### src/rtl/trace_filter_if.sv
// rtl/trace_filter_if.sv - retired-instruction input and forwarded-item output bundle
interface trace_filter_if #(
  parameter int XLEN = 64
);
  logic            in_valid;
  logic [XLEN-1:0] in_pc;
  logic [31:0]     in_instr;
  logic            out_valid;
  logic [XLEN-1:0] out_pc;
  logic [31:0]     out_instr;
  logic [2:0]      out_reason;

  modport master (
    output in_valid, in_pc, in_instr,
    input  out_valid, out_pc, out_instr, out_reason
  );

  modport slave (
    input  in_valid, in_pc, in_instr,
    output out_valid, out_pc, out_instr, out_reason
  );
endinterface

### src/rtl/trace_filter.sv
// rtl/trace_filter.sv - keeps only the retired instructions needed to rebuild control flow
module trace_filter #(
  parameter int XLEN = 64,
  parameter int RESYNC_TIMER_WIDTH = 8,
  parameter logic [RESYNC_TIMER_WIDTH-1:0] RESYNC_TIMER_RESET_VALUE = 8'd10
) (
  input  logic                 CLK,
  input  logic                 RST_N,
  input  logic                 enable,
  trace_filter_if.slave        tr,
  output logic [31:0]          dropped_count
);

  typedef enum logic [1:0] {IDLE, SYNC, RUN} state_t;

  state_t                        state, state_next;
  logic [RESYNC_TIMER_WIDTH-1:0] timer, timer_next;
  logic                          need_dest, need_dest_next;
  logic                          fwd, drop, cf, expired;
  logic [2:0]                    reason;

  function automatic logic is_cf(input logic [31:0] i);
    logic c32, cb, cj, cjr;
    c32 = (i[1:0] == 2'b11) &&
          ((i[6:0] == 7'b1100011) || (i[6:0] == 7'b1101111) || (i[6:0] == 7'b1100111));
    cb  = (i[1:0] == 2'b01) && (i[15:14] == 2'b11);
    cj  = (i[1:0] == 2'b01) && (i[15:13] == 3'b101);
    // rs1 must be nonzero and rs2 zero, which excludes c.mv/c.add/c.ebreak
    cjr = (i[1:0] == 2'b10) && (i[15:13] == 3'b100) && (i[11:7] != 5'd0) && (i[6:2] == 5'd0);
    return c32 | cb | cj | cjr;
  endfunction

  assign cf      = is_cf(tr.in_instr);
  assign expired = (timer == '0);

  always_ff @(posedge CLK) begin
    if (!RST_N) begin
      state         <= IDLE;
      timer         <= RESYNC_TIMER_RESET_VALUE;
      need_dest     <= 1'b0;
      tr.out_valid  <= 1'b0;
      tr.out_pc     <= '0;
      tr.out_instr  <= '0;
      tr.out_reason <= '0;
      dropped_count <= '0;
    end else begin
      state        <= state_next;
      timer        <= timer_next;
      need_dest    <= need_dest_next;
      tr.out_valid <= fwd;
      if (fwd) begin
        tr.out_pc     <= tr.in_pc;
        tr.out_instr  <= tr.in_instr;
        tr.out_reason <= reason;
      end
      if (drop && (dropped_count != 32'hFFFF_FFFF))
        dropped_count <= dropped_count + 32'd1;
    end
  end

  always_comb begin
    state_next = state;
    if (!enable) begin
      state_next = IDLE;
    end else begin
      case (state)
        IDLE:    state_next = SYNC;
        SYNC:    if (tr.in_valid) state_next = RUN;
        RUN:     state_next = RUN;
        default: state_next = IDLE;
      endcase
    end
  end

  always_comb begin
    fwd            = 1'b0;
    drop           = 1'b0;
    reason         = 3'b000;
    timer_next     = timer;
    need_dest_next = need_dest;
    if (!enable || (state == IDLE)) begin
      timer_next     = RESYNC_TIMER_RESET_VALUE;
      need_dest_next = 1'b0;
    end else if (tr.in_valid) begin
      if (state == SYNC) begin
        fwd            = 1'b1;
        reason         = {1'b1, 1'b0, cf};
        timer_next     = RESYNC_TIMER_RESET_VALUE;
        need_dest_next = cf;
      end else begin
        fwd            = cf | need_dest | expired;
        reason         = {expired, need_dest, cf};
        need_dest_next = cf;
        if (fwd) begin
          timer_next = RESYNC_TIMER_RESET_VALUE;
        end else begin
          timer_next = timer - 1'b1;
          drop       = 1'b1;
        end
      end
    end
  end

endmodule

### src/flat_wrapper.sv
// flat-port wrapper written by rule: the top's interface ports become plain ports
module trace_filter_flat 
#(
  parameter int XLEN = 64,
  parameter int RESYNC_TIMER_WIDTH = 8,
  parameter logic [RESYNC_TIMER_WIDTH-1:0] RESYNC_TIMER_RESET_VALUE = 8'd10
)
  (CLK, RST_N, enable, dropped_count, tr_in_valid, tr_in_pc, tr_in_instr, tr_out_valid, tr_out_pc, tr_out_instr, tr_out_reason);
  trace_filter_if #(.XLEN(XLEN)) tr_i ();
  input  logic CLK;
  input  logic RST_N;
  input  logic enable;
  output logic [31:0] dropped_count;
  input wire logic [$bits(tr_i.in_valid)-1:0] tr_in_valid;
  input wire logic [$bits(tr_i.in_pc)-1:0] tr_in_pc;
  input wire logic [$bits(tr_i.in_instr)-1:0] tr_in_instr;
  output wire logic [$bits(tr_i.out_valid)-1:0] tr_out_valid;
  output wire logic [$bits(tr_i.out_pc)-1:0] tr_out_pc;
  output wire logic [$bits(tr_i.out_instr)-1:0] tr_out_instr;
  output wire logic [$bits(tr_i.out_reason)-1:0] tr_out_reason;
  assign tr_i.in_valid = tr_in_valid;
  assign tr_i.in_pc = tr_in_pc;
  assign tr_i.in_instr = tr_in_instr;
  assign tr_out_valid = tr_i.out_valid;
  assign tr_out_pc = tr_i.out_pc;
  assign tr_out_instr = tr_i.out_instr;
  assign tr_out_reason = tr_i.out_reason;
  trace_filter #(.XLEN(XLEN), .RESYNC_TIMER_WIDTH(RESYNC_TIMER_WIDTH), .RESYNC_TIMER_RESET_VALUE(RESYNC_TIMER_RESET_VALUE)) u_core (.CLK(CLK), .RST_N(RST_N), .enable(enable), .tr(tr_i), .dropped_count(dropped_count));
endmodule
### config.mk
export PLATFORM = ihp-sg13g2
export DESIGN_NAME = trace_filter_flat
export DESIGN_NICKNAME = d
export VERILOG_FILES = /design/src/rtl/trace_filter_if.sv /design/src/rtl/trace_filter.sv /design/src/flat_wrapper.sv
export SDC_FILE = /design/constraint.sdc
export NUM_CORES = 1
export LEC_CHECK = 0
export BUFFER_PORTS_ARGS = -buffer_cell sg13g2_buf_2
export CAP_MARGIN = 10
export CORE_UTILIZATION = 57
export CTS_CLUSTER_DIAMETER = 100
export DETAILED_ROUTE_END_ITERATION = 12
export PLACE_DENSITY = 0.88
export SYNTH_ARGS = -nofsm -noshare
export SYNTH_HDL_FRONTEND = slang
export SYNTH_SLANG_ARGS = --single-unit
### constraint.sdc
create_clock -name CLK -period 3.95 [get_ports CLK]
set_input_delay 1.185 -clock CLK [delete_from_list [all_inputs] [get_ports CLK]]
set_output_delay 1.185 -clock CLK [all_outputs]
set_load 0.02 [all_outputs]
==> results.txt, run 1 <==
----------------------------------------------------
[Run status]
  Status ... complete, but fails checks
  Violated checks ... fanout limit

[Critical path]
  CP Cell Sequence ... buf_2 > or2_1 > nor4_2 > a21oi_1 > o21ai_1 > buf_1 > buf_1 > buf_1 > buf_1 > nand4_1 > o21ai_1
  Cell type with the highest occurrence count on the critical path ... sg13g2_buf_1
  Critical path's slowest cell ... sg13g2_o21ai_1
  Critical Path Source Type ... input pin
  Flop-to-flop setup slack ... 1.83 ns
  Critical path class ... input pin to register
  Endpoint of the worst-slack reg-to-reg timing path ... u_core.tr.out_pc[26]$_SDFFE_PN0P_
  Critical path fanouts, max ... 8
  Critical path capture point type ... register
  Data arrival time of the critical path ... 3.12 ns
  Cell class contributing the biggest share of worst-path delay ... buffers and inverters
  R2R cell count ... 9
  FF-to-FF Start ... u_core.timer[4]$_SDFFE_PP0P_
  Slowest stage delay, CP ... between 0.3 and 0.4 ns
  Combined buffer and inverter count along the critical path ... 5
  CP Data Required Time ... 4.18 ns

[Pwr]
  Leakage power ... 401.6 nW
  Int Pwr ... 3.239 mW
  Proportion of total power due to net switching ... between 10% and 20%
  Worst vdd ir ... 7.255 mV
  Share of total power in the clock network ... between 40% and 50%
  Part of the power in registers ... about half
  Comb power frac ... 4.1%
  NetSw ... between 600 and 700 uW
  Pwr dens ... between 200 and 250 nW/um2

[Hold path]
  Hold path startpoint ... u_core.state[1]$_SDFFE_PN0P_
  Hold Crit Class ... register to register
  Worst-case hold path end point ... u_core.state[0]$_SDFFE_PN0P_
  Hold Path Depth ... 1

[CTS]
  Level count of the clock H-tree ... 5
  Clock Sink Count ... around 140
  Bufs on Longest Clock Path ... 3
  Post-CTS Setup Bufs ... 0
  CTS Buf Count ... between 40 and 50
  CTS tree ... done
  Worst-path clk slew ... around 0.020 ns
  Clk Latency, worst-skew pair ... roughly 0.37 ns
  Cts-stage hold buffer count ... 0
  CTS root buf ... sg13g2_buf_8
  Resize count post-CTS ... 0

[Logic synthesis]
  Main area contributors after synthesis ... sg13g2_dfrbpq_1 (55%), sg13g2_nand4_1 (9.2%), sg13g2_o21ai_1 (7.7%), sg13g2_nand2_1 (6.3%), sg13g2_mux2_1 (3.1%)
  Top-area cell type share of the netlist area ... between 50% and 60%
  Area of the mapped netlist ... 12750 um2
  Average cell area after synthesis ... about 17 um2
  Sequential fraction of the synthesis area ... 54.95%
  Ys Warns ... 1
  Cell count after synthesis ... roughly 750
  Synthesis-stage register bit count ... 143
  Top cell type by total area after synthesis ... sg13g2_dfrbpq_1
  Dominant synthesized flop cell ... sg13g2_dfrbpq_1
  Count of cell types in the netlist ... 32

[Timing]
  Final Critical Period ... between 2 and 3 ns
  # setup viols final ... 0
  Final hold violation count ... 0
  Actual transition at the worst max-transition pin ... slightly above 0.5 ns
  Unrepaired setup endpoints after global routing ... false
  Period utilization ... roughly three quarters
  Final number of max-transition violations ... 0
  Timing-limited maximum frequency ... around 350 MHz
  Clock Skews ... about 0.0074 ns
  Pins over their fanout limit ... 1
  Worst slew margin relative to its limit ... slightly below 80%
  Setup TNS Final ... 0 ns

[Floorplanning]
  Floorplan die width ... about 180 um
  Die ar. ... roughly 34000 um2
  Effective utilization at floorplan ... between 50 and 60%
  Number of rows in the core area ... 39
  Tap cells ... 0
  Core Region ... 22010 um2
  I/O pin total ... about 230
  Die span in y ... around 180 um

[Route]
  Final routed DRC violation total ... 0
  Routed wire length ... ~31000 um
  Total via count in the routed design ... between 6000 and 7000
  Drt first pass iters ... 4
  Average routed wire per standard cell ... roughly 26 um
  Antenna Violating Nets Remaining ... 0
  Initial drt markers ... 589
  Via density per instance ... 5.809

[Global routing]
  Total track usage ... about an eighth
  Global-route wire length before repair ... around 47000 um
  Maximum number of pins on one net before global-route repair ... 17
  Congestion Overflow GR ... 0
  Number of antenna violations at the first check in global routing ... 0
  Via count of the first global-routing pass ... 6700

[Job]
  Max-cap violations ... 0

[Placement]
  Final GP Congestion ... just over 0.5
  Placed wire-length estimate ... 23850 um
  # port buffers ... ~230

[Layout]
  Area Overhead vs Synth ... 37.29%
  Area occupied by multi-input gates ... ~5000 um2
  Diodes inserted ... 0
  Register area ... ~7000 um2
  Ratio of cells with drive above 1 in the final layout ... 24.09%
  Fillers ... between 900 and 1000
  Nets@finish ... between 1000 and 1500
  Final core occ ... between 70 and 80%

----------------------------------------------------
==> placed cells by master (no fill, tap or decap), drive strengths merged, types with 6 or more instances in the layout <==
| cell type | netlist | routed |
|---|---|---|
| tiehi | 1 | 143 |
| buf | 74 | 372 |
| o21ai | 108 | 108 |
| nor4 | 11 | 11 |
| nor2 | 40 | 40 |
| dfrbpq | 143 | 143 |
| nand4 | 108 | 108 |
| nand3b | 6 | 6 |
| nand2 | 110 | 110 |
| and2 | 20 | 20 |
| a21oi | 18 | 18 |
| mux2 | 22 | 22 |
| nand2b | 9 | 9 |
| nand3 | 11 | 11 |
| inv | 18 | 33 |
| nor3 | 22 | 22 |
==> Yosys cell counts, types with 9 or more instances <==
master and instances:
sg13g2_mux2_1 22, sg13g2_a21oi_1 18, sg13g2_nand2_1 110, sg13g2_buf_2 23
sg13g2_nor3_1 18, sg13g2_buf_1 47, sg13g2_nor2_1 40, sg13g2_inv_1 18
sg13g2_and2_1 20, sg13g2_nand4_1 108, sg13g2_nand3_1 11, sg13g2_dfrbpq_1 143
sg13g2_o21ai_1 108, sg13g2_nand2b_1 9
==> worst max-delay path by stage <==
stage,startpoint,end,slack [ns],cells past startpoint
finish,tr_in_instr[13],u_core.tr.out_pc[26]$_SDFFE_PN0P_,1.06,11
global route,tr_in_instr[13],u_core.tr.out_pc[29]$_SDFFE_PN0P_,0.94,11
CTS,tr_in_instr[13],u_core.tr.out_pc[29]$_SDFFE_PN0P_,1.12,11
detailed placement,tr_in_instr[13],u_core.tr.out_pc[29]$_SDFFE_PN0P_,0.75,11
global placement,tr_in_instr[13],u_core.tr.out_pc[62]$_SDFFE_PN0P_,0.82,11
floorplan,tr_in_instr[13],u_core.tr.out_valid$_SDFF_PN0_,1.65,10
==> power by group through the flow <==
stage          Combinational (mW)  Sequential, mW  Clock, mW
3_5_place_dp                0.150            2.00          0
2_1_floorplan              0.0770            2.00          0
5_1_grt                     0.173            1.98       1.81
3_3_place_gp                0.148            2.00          0
6_report                    0.158            1.98       1.73
4_1_cts                     0.152            1.98       1.74
==> state kept, by name, summed over array words and instances (netlist names) <==
name,flops
u_core.state,2
u_core.tr.out_valid,1
u_core.tr.out_instr,32
u_core.tr.out_pc,64
u_core.dropped_count,32
u_core.timer,8
u_core.tr.out_reason,3
u_core.need_dest,1
==> area by class of cell <==
class | count | share of cell area, %
sequential | 143 | 40.03
multi-input combinational | 513 | 28.63
inverter | 18 | 0.5598
clock inverter | 15 | 0.4665
tie | 143 | 5.930
clock buffer | 49 | 8.594
timing repair buffer | 323 | 15.79
==> cells by family after synthesis <==
family                    after synthesis  synth area share, %
AOI/OAI and AO/OA                     134                9.821
and+or+nand+nor                       353                25.90
xor gates and xnor gates                4               0.4555
DFF                                   143                54.95
buffers and inverters                  92                5.679
other                                   1              0.05693
muxes                                  22                3.131
==> stage by stage <==
stage	hold slack (ns)	instance area, um2	instances	total power, mW	setup WS (ns)
floorplan	0.2550	13780	891	2.079	1.650
global placement	0.2690	15920	1140	2.144	0.8228
detailed placement	0.2776	15920	1140	2.147	0.7486
CTS	0.2893	17500	1204	3.875	1.115
global route	0.3012	17500	1204	3.966	0.9374
finish	0.2894	17500	1204	3.871	1.062
==> per-layer routing <==
layer	GRT usage, %	vias to the layer above	routed length, um
Metal1	-	3531	-
Metal5	0	-	37
Metal3	17.12	257	12920
Metal2	32.36	3204	16940
Metal4	0.1054	2	1340
Power figures use the tool's default switching activity.
==> run 2, diff against run 1 <==
--- a/config.mk
+++ b/config.mk
@@ -5,12 +5,13 @@
 export SDC_FILE = /design/constraint.sdc
 export NUM_CORES = 1
 export LEC_CHECK = 0
+export ABC_AREA = 1
 export BUFFER_PORTS_ARGS = -buffer_cell sg13g2_buf_2
 export CAP_MARGIN = 10
-export CORE_UTILIZATION = 57
+export CORE_UTILIZATION = 52
 export CTS_CLUSTER_DIAMETER = 100
 export DETAILED_ROUTE_END_ITERATION = 12
-export PLACE_DENSITY = 0.88
+export PLACE_DENSITY = 0.82
 export SYNTH_ARGS = -nofsm -noshare
 export SYNTH_HDL_FRONTEND = slang
 export SYNTH_SLANG_ARGS = --single-unit
==> constraint.sdc (replaced) <==
create_clock -name CLK -period 2.9 [get_ports CLK]
set_input_delay 0.87 -clock CLK [delete_from_list [all_inputs] [get_ports CLK]]
set_output_delay 0.87 -clock CLK [all_outputs]
set_load 0.02 [all_outputs]
==> results.txt, run 2 <==
----------------------------------------------------
[Timing]
  # setup viols final ... 0 (unchanged)
  Period utilization ... a little under 90%
  Pins over their fanout limit ... 1 (unchanged)
  Timing-limited maximum frequency ... approximately 390 MHz
  Unrepaired setup endpoints after global routing ... false (unchanged)
  Setup TNS Final ... 0 ns (unchanged)
  Min setup slack post-route ... 0.3579 ns (was 1.062 ns)
  Final hold violation count ... 0 (unchanged)
  Final Critical Period ... approximately 2.5 ns
  Clock Skews ... 0.009433 ns (was 0.007396 ns)
  Hold WS ... 0.2829 ns (was 0.2894 ns)
  Worst slew margin relative to its limit ... 88.63% (was 79.49%)
  Final number of max-transition violations ... 0 (unchanged)
  Actual transition at the worst max-transition pin ... 0.2851 ns (was 0.5143 ns)

[Critical path]
  CP Cell Sequence ... nand2_2 > nor3_2 > nand4_1 > nor3_2 > nand4_1 > nor3_2 > nand3_1 > nor3_1 > nand3_1 > nor3_1 > nand3_1 > buf_4 > buf_1 > nand3_1 > nand2_1 > nor2_1 (was buf_2 > or2_1 > nor4_2 > a21oi_1 > o21ai_1 > buf_1 > buf_1 > buf_1 > buf_1 > nand4_1 > o21ai_1)
  FF-to-FF Start ... u_core.dropped_count[1]$_SDFFE_PN0P_ (was u_core.timer[4]$_SDFFE_PP0P_)
  Flop-to-flop setup slack ... 0.36 ns (was 1.83 ns)
  Critical path's slowest cell ... sg13g2_dfrbpq_1 (was sg13g2_o21ai_1)
  Critical path capture point type ... register (unchanged)
  Critical path class ... register to register (was input pin to register)
  Slowest stage delay, CP ... 0.22 ns (was 0.38 ns)
  Cell type with the highest occurrence count on the critical path ... sg13g2_nand3_1 (was sg13g2_buf_1)
  Endpoint of the worst-slack reg-to-reg timing path ... u_core.dropped_count[11]$_SDFFE_PN0P_ (was u_core.tr.out_pc[26]$_SDFFE_PN0P_)
  Cell class contributing the biggest share of worst-path delay ... simple AND/OR/NAND/NOR gates (was buffers and inverters)
  Data arrival time of the critical path ... 2.79 ns (was 3.12 ns)
  CP Depth ... 16 (was 11)
  CP Data Required Time ... 3.15 ns (was 4.18 ns)
  Critical path fanouts, max ... 8 (unchanged)
  Combined buffer and inverter count along the critical path ... 2 (was 5)
  R2R cell count ... 16 (was 9)
  Critical Path Source Type ... register (was input pin)

[Global routing]
  Maximum number of pins on one net before global-route repair ... 17 (unchanged)
  Global-route wire length before repair ... 41300 um (was 46790 um)
  Via count of the first global-routing pass ... 6100 (was 6700)
  Number of antenna violations at the first check in global routing ... 0 (unchanged)
  Total track usage ... 10.53% (was 11.98%)
  Congestion Overflow GR ... 0 (unchanged)

[Pwr]
  Pwr dens ... 314.9 nW/um2 (was 221.2 nW/um2)
  Worst vdd ir ... 3.382 mV (was 7.255 mV)
  PnR Total Power ... 5.285 mW (was 3.871 mW)
  Leakage power ... 461.4 nW (was 401.6 nW)

[Layout]
  Area Overhead vs Synth ... 41.34% (was 37.29%)
  Max reg flops ... 64 (unchanged)
  Most flops, register ... u_core.tr.out_pc (unchanged)
  Ratio of cells with drive above 1 in the final layout ... 24.03% (was 24.09%)
  Diodes inserted ... 0 (unchanged)
  Most common cell after layout, fill and taps aside ... sg13g2_buf_2 (unchanged)
  Biggest registers after layout ... u_core.tr.out_pc x64, u_core.dropped_count x32, u_core.tr.out_instr x32 (unchanged)
  Fillers ... 957 (was 910)
  Nets@finish ... 1302 (was 1291)
  Register area ... 7005 um2 (unchanged)
  Commonest cells after routing, fill and taps aside ... sg13g2_buf_2 (233), sg13g2_inv_1 (152), sg13g2_dfrbpq_1 (143), sg13g2_tiehi (143), sg13g2_a21oi_1 (134) (was sg13g2_buf_2 (231), sg13g2_dfrbpq_1 (143), sg13g2_tiehi (143))
  Area occupied by multi-input gates ... 3772 um2 (was 5011 um2)

[Logic synthesis]
  Top-area cell type share of the netlist area ... 58.99% (was 54.95%)
  Count of cell types in the netlist ... 27 (was 32)
  Main area contributors after synthesis ... sg13g2_dfrbpq_1 (59%), sg13g2_a21oi_1 (10%), sg13g2_o21ai_1 (7.7%), sg13g2_inv_1 (6.3%), sg13g2_nand2_1 (4.3%) (was sg13g2_dfrbpq_1 (55%), sg13g2_nand4_1 (9.2%), sg13g2_o21ai_1 (7.7%), sg13g2_nand2_1 (6.3%), sg13g2_mux2_1 (3.1%))
  Cell count after synthesis ... 752 (was 749)
  Average cell area after synthesis ... 15.79 um2 (was 17.02 um2)
  Area of the mapped netlist ... 11880 um2 (was 12750 um2)
  Synthesis-stage register bit count ... 143 (unchanged)
  Ys Warns ... 1 (unchanged)
  Dominant cell by count in the synthesized netlist ... sg13g2_dfrbpq_1 (unchanged)
  Sequential fraction of the synthesis area ... 58.99% (was 54.95%)
  Most instantiated cells after synthesis ... sg13g2_dfrbpq_1 (143), sg13g2_inv_1 (137), sg13g2_a21oi_1 (134) (was sg13g2_dfrbpq_1 (143), sg13g2_nand2_1 (110), sg13g2_nand4_1 (108), sg13g2_o21ai_1 (108), sg13g2_buf_1 (47))
  Dominant synthesized flop cell ... sg13g2_dfrbpq_1 (unchanged)
  Top cell type by total area after synthesis ... sg13g2_dfrbpq_1 (unchanged)

[Route]
  Average routed wire per standard cell ... 22.58 um (was 25.94 um)
  Via density per instance ... 5.125 (was 5.809)
  Drt first pass iters ... 4 (unchanged)
  Total via count in the routed design ... 6227 (was 6994)
  Initial drt markers ... 400 (was 589)
  Routed wire length ... 27430 um (was 31240 um)
  Final routed DRC violation total ... 0 (unchanged)
  Antenna Violating Nets Remaining ... 0 (unchanged)

[Hold path]
  Hold Crit Class ... register to register (unchanged)
  Hold Path Depth ... 2 (was 1)
  Worst-case hold path end point ... u_core.tr.out_instr[22]$_SDFFE_PN0P_ (was u_core.state[0]$_SDFFE_PN0P_)
  Hold path startpoint ... u_core.tr.out_instr[22]$_SDFFE_PN0P_ (was u_core.state[1]$_SDFFE_PN0P_)

[CTS]
  Bufs on Longest Clock Path ... 3 (unchanged)
  CTS Buf Count ... 49 (unchanged)
  CTS tree ... done (unchanged)
  CTS root buf ... sg13g2_buf_8 (unchanged)
  Clk Latency, worst-skew pair ... 0.37 ns (about the same)
  Level count of the clock H-tree ... 5 (unchanged)
  Clock Sink Count ... 143 (unchanged)
  Worst-path clk slew ... 0.02 ns (about the same)

[Floorplanning]
  Number of rows in the core area ... 39 (unchanged)
  I/O pin total ... 232 (unchanged)
  Effective utilization at floorplan ... 53.45% (was 57.93%)
  Die ar. ... 34640 um2 (was 34060 um2)
  Die span in y ... 186.1 um (was 184.6 um)
  Core Region ... 22220 um2 (was 22010 um2)
  Floorplan die width ... 186.1 um (was 184.6 um)
  Tap cells ... 0 (unchanged)

[Placement]
  # port buffers ... 231 (unchanged)
  Setup WS pre-CTS ... 0.2613 ns (was 0.7486 ns)
  Final GP Congestion ... 0.5824 (was 0.5191)
  Placed wire-length estimate ... 21400 um (was 23850 um)

[Run status]
  Violated checks ... fanout limit (unchanged)
  Status ... complete, but fails checks (unchanged)

[Job]
  Max-cap violations ... 0 (unchanged)

----------------------------------------------------
-- run 2: changes by cell type in the layout (fill, tap and decap cells not counted), moves of 13 or more --
cell,previous run,this run
sg13g2_buf_1,92,66
sg13g2_a21oi_1,18,134
sg13g2_nand3_1,11,24
sg13g2_and2_1,20,1
sg13g2_nand4_1,108,6
sg13g2_inv_1,33,152
sg13g2_mux2_1,22,0
sg13g2_nand2_1,110,70
-- run 2: power breakdown --
group	internal, mW	switching (mW)
clock network	1.65	0.700
logic	0.0811	0.130
registers	2.71	0.0122
total	4.44	0.842
-- run 2: worst max-delay path by stage --
| stage | startpoint | end | slack [ns] |
|---|---|---|---|
| floorplan | tr_in_instr[9] | u_core.dropped_count[6]$_SDFFE_PN0P_ | 0.66 |
| global placement | u_core.dropped_count[1]$_SDFFE_PN0P_ | u_core.dropped_count[19]$_SDFFE_PN0P_ | 0.33 |
| detailed placement | u_core.dropped_count[1]$_SDFFE_PN0P_ | u_core.dropped_count[13]$_SDFFE_PN0P_ | 0.26 |
| CTS | u_core.dropped_count[1]$_SDFFE_PN0P_ | u_core.dropped_count[11]$_SDFFE_PN0P_ | 0.18 |
| global route | u_core.dropped_count[1]$_SDFFE_PN0P_ | u_core.dropped_count[11]$_SDFFE_PN0P_ | 0.11 |
| finish | u_core.dropped_count[1]$_SDFFE_PN0P_ | u_core.dropped_count[11]$_SDFFE_PN0P_ | 0.36 |
-- run 2: per-stage QoR --
step / std cells / utilization, % / area [um2]
final: 1215 / 75.54 / 16790
after global routing: 1215 / 75.54 / 16790
after CTS: 1213 / 75.45 / 16760
after detailed placement: 1149 / 68.31 / 15180
after global placement: 1149 / 68.31 / 15180
after floorplan: 894 / - / 12910
-- run 2: per-layer routing --
| metal | share of wire, % | wire [um] | track usage (%) | vias up |
|---|---|---|---|---|
| Metal5 | 0 | 0 | 0 | - |
| Metal4 | 3.1 | 847 | 0 | 0 |
| Metal3 | 43 | 11710 | 15.96 | 158 |
| Metal2 | 54 | 14880 | 27.35 | 2755 |
| Metal1 | - | - | - | 3314 |
-- run 2: area by class of cell --
class / count / share of cell area [%]
inverters: 138 / 4.486
flip-flops and latches: 143 / 41.74
clock buffers: 49 / 8.961
multi-input cells: 426 / 22.47
repair buffers: 301 / 15.67
tie cells: 143 / 6.183
clock inverters: 15 / 0.4864
-- run 2: worst reg2reg max path: stages (launching register included) --
cell and delay, ns:
sg13g2_dfrbpq_1 0.22, sg13g2_nand2_2 0.10, sg13g2_nor3_2 0.12, sg13g2_nand4_1 0.18
sg13g2_nor3_2 0.16, sg13g2_nand4_1 0.19, sg13g2_nor3_2 0.17, sg13g2_nand3_1 0.13
sg13g2_nor3_1 0.21, sg13g2_nand3_1 0.20, sg13g2_nor3_1 0.13, sg13g2_nand3_1 0.11
sg13g2_buf_4 0.12, sg13g2_buf_1 0.15, sg13g2_nand3_1 0.11, sg13g2_nand2_1 0.08
sg13g2_nor2_1 0.05
-- run 2: kinds of logic (layout without fill, tap and decap cells) --
| family | after synthesis | count (layout) | share of synthesized area (%) |
|---|---|---|---|
| AOI/OAI and AO/OA | 237 | 237 | 18.17 |
| buffers and inverters | 182 | 503 | 9.183 |
| DFF | 143 | 143 | 58.99 |
| xor gates and xnor gates | 7 | 7 | 0.8556 |
| and+or+nand+nor | 182 | 182 | 12.74 |
| other | 1 | 143 | 0.06112 |
-- run 2: what timing repair did --
action	CTS	global route
hold buffers	0	0
setup buffers	0	2
resized for setup	0	0
endpoints found under the setup margin	0	25
